### src/rtl/ram1_word_ctrl.sv
`default_nettype none
// ============================================================================
// Module      : ram1_word_ctrl
// Description : Word-level access controller and two-port round-robin arbiter
//               for the 64 x 1-bit data RAM. Each granted word request is
//               serialised into WORD_W single-bit RAM accesses, LSB first.
//               The block also owns the RAM's asynchronous clear pin.
// Ports       : clk, reset            - clock, synchronous active-high reset
//               reqN_valid/we/addr/wdata/ready - word request handshake, N=0,1
//               clear_req             - request to zero the whole RAM
//               done0/done1           - one-cycle completion pulse per port
//               clear_done            - one-cycle pulse after RAM clear
//               rdata                 - read result (valid with doneN)
//               busy                  - transfer or clear in progress
//               ram_address/datain/store/dataout/clear - RAM pin interface
// Revision    : 1.0 - initial release
// ============================================================================
module ram1_word_ctrl #(
   parameter int WORD_W  = 8,
   parameter int WADDR_W = 3
) (
   input  logic               clk,
   input  logic               reset,
   input  logic               req0_valid,
   input  logic               req0_we,
   input  logic [WADDR_W-1:0] req0_addr,
   input  logic [WORD_W-1:0]  req0_wdata,
   output logic               req0_ready,
   input  logic               req1_valid,
   input  logic               req1_we,
   input  logic [WADDR_W-1:0] req1_addr,
   input  logic [WORD_W-1:0]  req1_wdata,
   output logic               req1_ready,
   input  logic               clear_req,
   output logic               done0,
   output logic               done1,
   output logic               clear_done,
   output logic [WORD_W-1:0]  rdata,
   output logic               busy,
   output logic [5:0]         ram_address,
   output logic               ram_datain,
   output logic               ram_store,
   input  logic               ram_dataout,
   output logic               ram_clear
);

   localparam int C_BIT_W = $clog2(WORD_W);
   localparam logic [C_BIT_W-1:0] C_LAST_BIT = C_BIT_W'(WORD_W - 1);

   typedef enum logic [1:0] {
      S_IDLE = 2'd0,
      S_XFER = 2'd1,
      S_CLR  = 2'd2
   } state_t;

   state_t               r_state;
   logic                 r_ram_clear;
   logic                 r_done0;
   logic                 r_done1;
   logic                 r_clear_done;
   logic [WORD_W-1:0]    r_rdata;
   logic                 r_last_grant;
   logic [C_BIT_W-1:0]   r_bit;
   logic                 r_port;
   logic                 r_we;
   logic [WADDR_W-1:0]   r_addr;
   logic [WORD_W-1:0]    r_wdata;

   logic                 w_idle_free;
   logic                 w_hs0;
   logic                 w_hs1;
   logic                 w_xfer;

   // Grants are only offered in IDLE with no clear pending. On a tie the
   // port that did not win last time gets the grant.
   assign w_idle_free = (r_state == S_IDLE) && !clear_req;
   assign req0_ready  = w_idle_free && req0_valid && (!req1_valid || r_last_grant);
   assign req1_ready  = w_idle_free && req1_valid && (!req0_valid || !r_last_grant);
   assign w_hs0       = req0_valid && req0_ready;
   assign w_hs1       = req1_valid && req1_ready;

   assign w_xfer      = (r_state == S_XFER);
   assign ram_address = w_xfer ? {r_addr, r_bit} : 6'd0;
   assign ram_store   = w_xfer && r_we;
   assign ram_datain  = w_xfer && r_we && r_wdata[r_bit];
   assign ram_clear   = r_ram_clear;

   assign done0       = r_done0;
   assign done1       = r_done1;
   assign clear_done  = r_clear_done;
   assign rdata       = r_rdata;
   assign busy        = (r_state != S_IDLE);

   always_ff @(posedge clk) begin
      if (reset) begin
         r_state      <= S_IDLE;
         r_ram_clear  <= 1'b0;
         r_done0      <= 1'b0;
         r_done1      <= 1'b0;
         r_clear_done <= 1'b0;
         r_rdata      <= '0;
         r_last_grant <= 1'b1;
         r_bit        <= '0;
         r_port       <= 1'b0;
         r_we         <= 1'b0;
         r_addr       <= '0;
         r_wdata      <= '0;
      end else begin
         // Completion strobes are single-cycle by default.
         r_done0      <= 1'b0;
         r_done1      <= 1'b0;
         r_clear_done <= 1'b0;
         case (r_state)
            S_IDLE: begin
               if (clear_req) begin
                  r_state     <= S_CLR;
                  r_ram_clear <= 1'b1;
               end else if (w_hs0 || w_hs1) begin
                  r_port       <= w_hs1;
                  r_we         <= w_hs1 ? req1_we    : req0_we;
                  r_addr       <= w_hs1 ? req1_addr  : req0_addr;
                  r_wdata      <= w_hs1 ? req1_wdata : req0_wdata;
                  r_last_grant <= w_hs1;
                  r_bit        <= '0;
                  r_state      <= S_XFER;
               end
            end
            S_XFER: begin
               // RAM read is combinational, so the addressed bit is present
               // on ram_dataout during this cycle.
               if (!r_we) begin
                  r_rdata[r_bit] <= ram_dataout;
               end
               r_bit <= r_bit + 1'b1;
               if (r_bit == C_LAST_BIT) begin
                  r_state <= S_IDLE;
                  if (r_port) begin
                     r_done1 <= 1'b1;
                  end else begin
                     r_done0 <= 1'b1;
                  end
               end
            end
            S_CLR: begin
               r_ram_clear  <= 1'b0;
               r_clear_done <= 1'b1;
               r_state      <= S_IDLE;
            end
            default: begin
               r_state     <= S_IDLE;
               r_ram_clear <= 1'b0;
            end
         endcase
      end
   end

endmodule
`default_nettype wire

### config.mk
export PLATFORM = asap7
export DESIGN_NAME = ram1_word_ctrl
export DESIGN_NICKNAME = d
export VERILOG_FILES = /design/src/rtl/ram1_word_ctrl.sv
export SDC_FILE = /design/constraint.sdc
export NUM_CORES = 1
export LEC_CHECK = 0
export ABC_AREA = 1
export BUFFER_PORTS_ARGS = -buffer_cell BUFx2_ASAP7_75t_R
export CORE_AREA = 1.2 1.2 9 9.2
export CORNER = WC
export CTS_BUF_LIST = BUFx4_ASAP7_75t_R
export DETAILED_ROUTE_END_ITERATION = 7
export DIE_AREA = 0 0 10.2 10.4
export GPL_TIMING_DRIVEN = 1
export HOLD_SLACK_MARGIN = 2.0
export PLACE_DENSITY_LB_ADDON = 0.25
export SLEW_MARGIN = 20
export SYNTH_ARGS = -nofsm -noshare
export SYNTH_HDL_FRONTEND = slang
export SYNTH_SLANG_ARGS = --single-unit
export TNS_END_PERCENT = 100
### constraint.sdc
# times in ps, capacitances in fF
create_clock -name clk -period 650 [get_ports clk]
set_clock_uncertainty 20 [all_clocks]
set_input_delay 130 -clock clk [delete_from_list [all_inputs] [get_ports clk]]
set_output_delay 130 -clock clk [all_outputs]
set_load 0.5 [all_outputs]
==> impl_results.md, run 1 <==
- IO Pins: 53
- Starting Density: 48.20%
- Net Sw Power: 31.80 uW
- Syn Inst Count: 256
- Gate power share: 22.8%
- Worst vdd ir: 912.0 uV
- Worst-path clk slew: approximately 31 ps
- Number of vias per cell: approximately 5.4
- Power Dens Cells: 2949 nW/um^2
- Final Setup Violations: 0
- M3 wire len: 207 um
- Yosys warnings: 1
- Synth Register Bits: 31
- Die area: roughly 110 sq um
- Total core area: between 60 and 70 sq um
- Pint: 69.52 uW
- Setup TNS: 0 ps
- CTS tree: built
- Yosys cell types: 20
- GRT Total Usage: 5.741%
- Cell Area, Synth: 29.15 sq um
- Drt first pass iters: 2
- Port bufs: 52
- Net Sw Frac: 31.26%
- N_diodes: 0
- Total gr overflow: 0
- Hold Crit Class: register to register
- Max clock buf depth: 2
- Leak: 395.6 nW
- Min-Delay Path Depth: 3
- First-pass GRT wire length: between 700 and 800 um
- MaxCap Viol Count: 0
- Num rows: 29
- Area grow syn2layout: 18.36%
- Die Span X: 10.20 um
- DIE HEIGHT: ~10 um
- Post-CTS Setup Repair Bufs: 0
- Worst setup SP type: register
- Routed M2 length: 192 um
- Pin count of the biggest net entering global routing: 22
- Fmax: 1753 MHz
- Rel. slew slack: between 40% and 50%
- Status: completed
- Syn Nets: about 290
- ANT nets after route: 0
- Vias in the first global route: 1923
- Initial DRC Count: 10
- # H-tree levels: 2
- Clock sink count: 31
- CP Capture Type: output port
- CP Data Required Time: ~500 ps
- Hold buffer count at CTS: 0
- Worst R2R Path Depth: 6
- Max-slew violations: 0
- Drt drc: 0
- Seq/Total Area, Yosys: 31.02%
- CTS Buf Count: 5
- Share of layout cells above drive strength 1: 25.08%
- CP arrival: 421 ps
- Worst Tran Pin Value: 190.8 ps
- Fin Hold WS: between 70 and 80 ps
- Clk network pwr share: 28.7%
- Hpwl dp: slightly above 400 um
- WL M4: 56 um
- Kind of critical path: register to output port
- Routability Congestion: 0.5197
- Synthesized area per cell: about 0.11 sq um
- Worst Path Max Fanout: 6
- WL/cell: 1.299 um
- CTS Root Cell: BUFx4
- Final hold viol count: 0
- RSZ-0062 raised after global routing: no
- Worst-skew pair later-pin latency: between 70 and 80 ps
- # nets final: 336
- Final wirelength: 474 um
- Post-CTS sizing: 0
- Tcrit/Tclk final: ~90%
- Crit path time final: 570.5 ps
- Sequential power share: 48.5%
- Via count: 1967
## through the flow
step | setup slack [ps] | area, sq um | util [%] | std cells | power, mW
2_1_floorplan | 217.8 | 29.15 | - | 256 | 0.07044
3_3_place_gp | 172.9 | 33.74 | 55.80 | 357 | 0.07424
3_5_place_dp | 167.0 | 33.74 | 55.80 | 357 | 0.07441
4_1_cts | 76.59 | 34.50 | 57.05 | 365 | 0.1026
5_1_grt | 57.44 | 34.50 | 57.05 | 365 | 0.1052
6_report | 79.47 | 34.50 | 57.05 | 365 | 0.1017
## power groups by stage
stage               clock (mW)  combinational, mW  sequential (mW)
floorplan                    0             0.0199           0.0505
global placement             0             0.0233           0.0510
detailed placement           0             0.0234           0.0510
CTS                     0.0298             0.0235           0.0493
global route            0.0309             0.0247           0.0495
finish                  0.0292             0.0232           0.0493
## cells by family (layout without fill, tap and decap cells)
group           Yosys count  count (layout)  share of synthesized area [%]
flops                    31              31                          31.02
simple gates             71              71                          25.71
compound gates           73              73                          28.81
buf+inv                  81             132                          14.46
## flip-flops by register name, summed over array words and instances (netlist names)
| register | flops |
|---|---|
| r_wdata | 8 |
| r_we | 1 |
| rdata | 8 |
| r_bit | 3 |
| r_last_grant | 1 |
| r_state | 2 |
| done0 | 1 |
| r_port | 1 |
| ram_clear | 1 |
| r_addr | 3 |
| done1 | 1 |
| clear_done | 1 |
## cell usage in the layout (no fill, tap or decap), types with 3 or more instances in the layout
master,instances
AO21x1,3
NOR2x1,11
OR3x1,3
INVx1,66
DFFHQNx1,31
AOI21x1,41
NAND2x1,18
NAND3x1,4
BUFx4,6
NOR3x1,12
AND3x1,18
OAI21x1,22
OA21x2,6
BUFx2,57
AND2x2,3
## routing by layer
metal  vias to the layer above  part of all wire [%]  GRT usage, %
M1                         897                     -             -
M2                         972                    41         12.49
M3                          77                    44         10.30
M4                          21                    12         3.323
M5                           0                   3.8         2.256
M6                           0                     0             0
M7                           -                     0             0
## critical path, cell delays in order (launching register included)
cell,delay [ps]
DFFHQNx1,109
INVx1,55
NOR2x1,47
INVx1,36
OAI21x1,22
OAI21x1,23
NOR2x1,19
BUFx2,30
## path summary, 6_finish.rpt
path	start	to	slack, ps
worst max register to register	r_state[1]	r_bit[1]	181
worst min register to register	rdata[6]	rdata[6]	74
worst max-delay path	r_bit[0]	ram_datain	79
worst min-delay path	rdata[6]	rdata[6]	74
## synthesized netlist by cell type (all sizes together)
cell type | n | area (sq um)
OR3 | 3 | 0.2624
AOI211 | 1 | 0.1750
NOR2 | 12 | 1.108
OA21 | 6 | 0.6124
INV | 67 | 2.960
NAND2 | 19 | 1.720
OAI21 | 22 | 2.566
AOI21 | 41 | 4.782
AND3 | 18 | 1.575
AND2 | 3 | 0.2624
NAND3 | 4 | 0.6415
AO21 | 3 | 0.2624
DFFHQN | 31 | 9.040
NOR3 | 12 | 1.925
BUF | 14 | 1.254
## layout make-up
| class | count | area (sq um) |
|---|---|---|
| tap | 58 | 1.691 |
| clock buffer | 6 | 0.6124 |
| multi-input combinational | 144 | 15.89 |
| inverter | 67 | 2.960 |
| sequential | 31 | 9.040 |
| fill | 385 | 25.97 |
| clock inverter | 2 | 0.1458 |
| timing repair buffer | 57 | 4.155 |
No activity file was read; power rests on OpenSTA's default activity.
==> run 2, diff against run 1 <==
Settings changed: ABC_AREA 1 to unset, CORE_AREA 1.2 1.2 9 9.2 to 1.2 1.2 8.7 8.9, CTS_CLUSTER_DIAMETER set to 10, DIE_AREA 0 0 10.2 10.4 to 0 0 9.9 10.1.
==> run 2 against run 1 <==
  * Worst hold slack worse by 4.1 ps
  * Utilization down 0.34 points
  * Register-to-register slack better by 37 ps
  * Area after synthesis down 6.4%
  * Combinational power down 8%
==> impl_results.md, run 2 <==
- Status: completed
- Cell Area, Synth: 27.29 sq um (-6.4%)
- Filler cells: 303 (-21%)
- Primary FF master, synth: DFFHQNx1
- Number of vias per cell: 6.313 (+17%)
- Post-synth top area share: 33.12% (+2.1 points)
- # H-tree levels: 2 (unchanged)
- Hold buffer count at CTS: 0 (unchanged)
- Drt drc: 0 (unchanged)
- Most common cell after layout, fill and taps aside: BUFx2
- Setup TNS: 0 ps (unchanged)
- Ys async rst share: 0% (unchanged)
- Synth Register Bits: 31 (unchanged)
- Register area: 9.040 sq um (unchanged)
- Final hold viol count: 0 (unchanged)
- Pint: 72.60 uW (+4.4%)
- Final Setup Violations: 0 (unchanged)
- Synth area leader: DFFHQNx1
- Synth area leaders: DFFHQNx1 (33%), OA31x2 (9.6%), AND3x1 (8.0%), AOI21x1 (7.7%), OA21x2 (5.6%)
- Multi-input logic area: 14.36 sq um (-9.6%)
- Vias in the first global route: 1856 (-3.5%)
- CP Data Required Time: 500 ps (about the same)
- CP Capture Type: output port
- Placed Area: 30.08 sq um (-11%)
- Kind of critical path: register to output port
- Yosys cell types: 26 (+30%)
- Area grow syn2layout: 12.87%
- Worst setup SP type: register
- CTS Buf Count: 5 (unchanged)
- Fmax: 1690 MHz (-3.6%)
- Rel. slew slack: 47.63% (+7.2 points)
- Yosys warnings: 1 (unchanged)
- Pin count of the biggest net entering global routing: 28 (+27%)
- Synthesized area per cell: 0.1306 sq um (+15%)
- Die area: 99.99 sq um (-5.7%)
- Net Sw Frac: 27.61% (-3.6 points)
- Die Span X: 9.900 um (-2.9%)
- Power Dens Cells: 3272 nW/um^2 (+11%)
- Fin util: 56.71% (-0.34 points)
- CP arrival: 442 ps (+21 ps)
- Max clock buf depth: 2 (unchanged)
- Starting Density: 50.24% (+2.0 points)
- Routability Congestion: 0.5102 (-1.8%)
- MaxCap Viol Count: 0 (unchanged)
- Hpwl dp: 387.3 um (-3.7%)
- Tcrit/Tclk final: 91.03% (+3.3 points)
- Hold Crit Class: input port to register
- Leak: 372.4 nW (-5.9%)
- WL M4: 50 um (-11%)
- Total core area: 54.33 sq um (-10%)
- Syn Inst Count: 209 (-18%)
- Gate power share: 21.2% (-1.6 points)
- Top-count cell post-synth: DFFHQNx1
- CTS tree: built
- Port bufs: 52 (unchanged)
- Synth cell count leaders: DFFHQNx1 (31), AND3x1 (25), INVx1 (23)
- Worst vdd ir: 966.3 uV (+6.0%)
- Sequential power share: 51.0% (+2.5 points)
- Max-slew violations: 0 (unchanged)
- Post-CTS Setup Repair Bufs: 0 (unchanged)
- IO Pins: 53 (unchanged)
- GRT Total Usage: 6.350% (+0.61 points)
- Most frequent cells in the layout: BUFx2 (52), DFFHQNx1 (31), AND3x1 (25), INVx1 (23), AOI21x1 (18)
- Clk network pwr share: 27.8% (-0.9 points)
- Share of layout cells above drive strength 1: 43.09% (+18 points)
- Worst Tran Pin Value: 167.6 ps (-23.19 ps)
- Post-CTS sizing: 0 (unchanged)
- ANT nets after route: 0 (unchanged)
- Initial DRC Count: 7 (-3)
- M3 wire len: 226 um (+9.2%)
- Drt first pass iters: 2 (unchanged)
- CTS Root Cell: BUFx4
- Fin area: 30.81 sq um (-11%)
- RSZ-0062 raised after global routing: no
- Num rows: 27 (-6.9%)
- Worst Path Max Fanout: 9 (+3)
- # nets final: 275 (-18%)
- Crit path time final: 591.7 ps (+21.18 ps)
- First-pass GRT wire length: 816 um (+2.3%)
- DIE HEIGHT: 10.10 um (-2.9%)
- Worst-path clk slew: 30 ps (about the same)
- Worst-skew pair later-pin latency: 77 ps (about the same)
- Total gr overflow: 0 (unchanged)
- Routed M2 length: 182 um (-5.2%)
- Clock sink count: 31 (unchanged)
- Via count: 1894 (-3.7%)
- N_diodes: 0 (unchanged)
- Net Sw Power: 27.84 uW (-12%)
- Syn Nets: 239 (-16%)
- Seq/Total Area, Yosys: 33.12% (+2.1 points)
- WL/cell: 1.607 um (+24%)
- Final wirelength: 482 um (+1.7%)
==> run 2: cell count changes after synthesis, sizes merged, moves of 9 or more <==
cell and delta:
INV -42, OA21 +9, AOI21 -23, OA31 +12
NOR3 -12, NAND2 -10, BUF +10, OAI21 -20
==> run 2: through the flow <==
step / total power, mW / hold WS, ps / setup WS (ps) / cells
2_1_floorplan: 0.07302 / 65.91 / 229.9 / 209
3_5_place_dp: 0.07454 / 72.34 / 151.1 / 292
4_1_cts: 0.1015 / 68.35 / 61.93 / 300
5_1_grt: 0.1046 / 66.59 / 44.79 / 300
3_3_place_gp: 0.07436 / 70.61 / 155.1 / 292
6_report: 0.1008 / 69.47 / 58.29 / 300
==> run 2: worst paths after layout <==
| kind | from | endpoint | slack (ps) | depth (start not counted) |
|---|---|---|---|---|
| max | r_bit[1] | ram_datain | 58 | 5 |
| min | clear_req | r_state[1] | 69 | 2 |
| max reg2reg | r_state[0] | r_wdata[3] | 218 | 5 |
| min reg2reg | r_port | done1 | 71 | 1 |
==> run 2: logic make-up (layout without fill, tap and decap cells) <==
family	after synthesis	count (layout)	synth area share [%]
flops	31	31	33.12
buf+inv	49	86	14.26
simple gates	69	69	23.50
compound gates	60	60	29.11
==> run 2: final cells by class <==
type                            count  area share (%)
Tap cell                           54           5.111
Timing Repair Buffer               53           12.59
Multi-Input combinational cell    129           46.62
Inverter                           25           3.975
Sequential cell                    31           29.34
Clock buffer                        6           1.988
Clock inverter                      2          0.3786
==> run 2: layer usage <==
layer	track usage, %	share of wire [%]
M2	12.89	38
M3	11.97	47
M4	3.508	10
M5	2.862	4.8
M6	0	0
M7	0	0
==> run 2: power groups by stage <==
stage / Sequential (mW) / Clock [mW] / Combinational, mW
5_1_grt: 0.0516 / 0.0303 / 0.0226
3_3_place_gp: 0.0530 / 0 / 0.0213
3_5_place_dp: 0.0531 / 0 / 0.0215
4_1_cts: 0.0514 / 0.0286 / 0.0215
2_1_floorplan: 0.0516 / 0 / 0.0214
6_report: 0.0514 / 0.0281 / 0.0213
==> run 2: critical path, cell delays in order (launching register included) <==
cell,delay [ps]
DFFHQNx1,119
INVx1,63
OA211x2,78
OR3x1,46
AND4x1,29
BUFx2,29
==> run 3, diff against run 2 <==
--- a/config.mk
+++ b/config.mk
@@ -17,2 +17,3 @@
 export PLACE_DENSITY_LB_ADDON = 0.25
+export REMOVE_ABC_BUFFERS = 1
 export SLEW_MARGIN = 20
--- a/constraint.sdc
+++ b/constraint.sdc
@@ -5,2 +5,2 @@
 set_output_delay 130 -clock clk [all_outputs]
-set_load 0.5 [all_outputs]
+set_load 2 [all_outputs]
==> run 3 against run 2 <==
  * Clock-buffer cell count rose by 1
  * Sequential share of layout area barely moved
  * Wire length fell by 3.5%
  * Sequential cell count did not move
  * Via count fell by 1.7%
  * Setup slack improved by 4.4 ps
  * Utilization rose by 0.054 points
  * Clock power rose by 4%
  * First-iteration DRC count rose to 7.0 times the previous value
  * Register-to-register slack got worse by 33 ps
  * Non-clock buffer count did not move
  * Power rose by 1.5%
  * Critical endpoint unchanged
==> impl_results.md, run 3 (same netlist as run 2, synthesis figures left out) <==
- CP arrival: 437 ps (-4 ps)
- Leak: 372.8 nW (+0.12%)
- # nets final: 275 (unchanged)
- Rel. slew slack: 36.17% (-11 points)
- First-pass GRT wire length: 804 um (-1.5%)
- Hold Crit Class: register to register
- Pin count of the biggest net entering global routing: 28 (unchanged)
- Tcrit/Tclk final: 90.36% (-0.68 points)
- Max clock buf depth: 2 (unchanged)
- Die Span X: 9.900 um (unchanged)
- Routed M2 length: 181 um (-0.55%)
- Power Dens Cells: 3318 nW/um^2 (+1.4%)
- Total gr overflow: 0 (unchanged)
- M3 wire len: 219 um (-3.1%)
- CTS Buf Count: 5 (unchanged)
- WL/cell: 1.550 um (-3.5%)
- Worst Path Max Fanout: 9 (unchanged)
- Fmax: 1703 MHz (+0.75%)
- Setup TNS: 0 ps (unchanged)
- Filler cells: 324 (+6.9%)
- Hold buffer count at CTS: 0 (unchanged)
- GRT Total Usage: 6.202% (-0.15 points)
- Post-CTS sizing: 0 (unchanged)
- Final Setup Violations: 0 (unchanged)
- Clock sink count: 31 (unchanged)
- Initial DRC Count: 49 (+42)
- # H-tree levels: 2 (unchanged)
- Net Sw Power: 27.52 uW (-1.1%)
- CTS Root Cell: BUFx4
- CP Capture Type: output port
- Final wirelength: 465 um (-3.5%)
- Vias in the first global route: 1847 (-0.48%)
- Routability Congestion: 0.5094 (-0.16%)
- Drt drc: 0 (unchanged)
- Max-slew violations: 0 (unchanged)
- Post-CTS Setup Repair Bufs: 0 (unchanged)
- Starting Density: 50.24% (unchanged)
- Worst Tran Pin Value: 204.3 ps (+36.65 ps)
- Kind of critical path: register to output port
- Multi-input logic area: 14.36 sq um (unchanged)
- Fin area: 30.84 sq um (about the same)
- Area grow syn2layout: 12.98% (about the same)
- Crit path time final: 587.3 ps (-4.392 ps)
- Most frequent cells in the layout: BUFx2 (53), DFFHQNx1 (31), AND3x1 (25), INVx1 (23), AOI21x1 (18)
- IO Pins: 53 (unchanged)
- Worst-skew pair later-pin latency: 77 ps (about the same)
- CTS tree: built
- Power, Total: 102.3 uW (+1.5%)
- Final hold viol count: 0 (unchanged)
- Pre-CTS setup slack: 146.1 ps (-4.946 ps)
- Total core area: 54.33 sq um (unchanged)
- Status: completed
- Gate power share: 21.3% (about the same)
- Num rows: 27 (unchanged)
- ANT nets after route: 0 (unchanged)
- RSZ-0062 raised after global routing: no
- MaxCap Viol Count: 0 (unchanged)
- Number of vias per cell: 6.203 (-1.7%)
- Sequential power share: 50.3% (-0.7 points)
- Final non-filler cell total: 300 (unchanged)
- Clk network pwr share: 28.4% (+0.6 points)
- Placed insts: 292 (unchanged)
- Net Sw Frac: 26.90% (-0.72 points)
- Die area: 99.99 sq um (unchanged)
- CP Data Required Time: 500 ps (about the same)
- Register area: 9.040 sq um (unchanged)
- Placed Area: 30.06 sq um (about the same)
- Post-route setup slack: 62.68 ps (+4.392 ps)
- DIE HEIGHT: 10.10 um (unchanged)
- WL M4: 35 um (-30%)
- Share of layout cells above drive strength 1: 43.09% (unchanged)
- Hpwl dp: 370.4 um (-4.4%)
- Worst setup SP type: register
- Port bufs: 52 (unchanged)
- Worst vdd ir: 883.7 uV (-8.5%)
- N_diodes: 0 (unchanged)
- Pint: 74.43 uW (+2.5%)
- Drt first pass iters: 3 (+1)
- Worst-path clk slew: 29 ps (about the same)
- Via count: 1861 (-1.7%)
- Most common cell after layout, fill and taps aside: BUFx2
-- run 3: per-stage QoR --
stage          hold WS [ps]  utilization [%]
2_1_floorplan         65.91                -
3_3_place_gp          71.75            55.34
3_5_place_dp          72.03            55.34
4_1_cts               69.24            56.76
5_1_grt               68.84            56.76
6_report              70.79            56.76
-- run 3: critical path, stage by stage (launching register included) --
cell,delay (ps)
DFFHQNx1,117
INVx1,62
OA211x2,77
OR3x1,44
AND4x1,26
BUFx2,33
-- run 3: area by class of cell --
cell class | count | share of cell area (%)
Inverter | 25 | 3.972
Clock buffer | 7 | 2.317
Tap cell | 54 | 5.106
Timing Repair Buffer | 53 | 12.53
Multi-Input combinational cell | 129 | 46.57
Sequential cell | 31 | 29.31
Clock inverter | 1 | 0.1891
-- run 3: power by group through the flow --
stage	clock, mW	sequential [mW]	combinational, mW
after floorplan	0	0.0527	0.0161
after global placement	0	0.0531	0.0218
after detailed placement	0	0.0531	0.0219
after CTS	0.0296	0.0515	0.0219
after global routing	0.0313	0.0517	0.0231
final	0.0291	0.0515	0.0218
-- run 3: layer usage --
| layer | track usage (%) | share of wire (%) |
|---|---|---|
| M5 | 3.246 | 6.0 |
| M4 | 2.500 | 7.5 |
| M2 | 12.84 | 39 |
| M7 | 0 | 0 |
| M3 | 11.85 | 47 |
| M6 | 0 | 0 |
-- run 3: path summary, 6_finish.rpt --
kind / startpoint / end / slack (ps) / cells past startpoint
max: r_bit[1] / ram_datain / 63 / 5
min: r_port / done1 / 71 / 1
max reg2reg: r_state[1] / r_addr[2] / 184 / 4
min reg2reg: r_port / done1 / 71 / 1
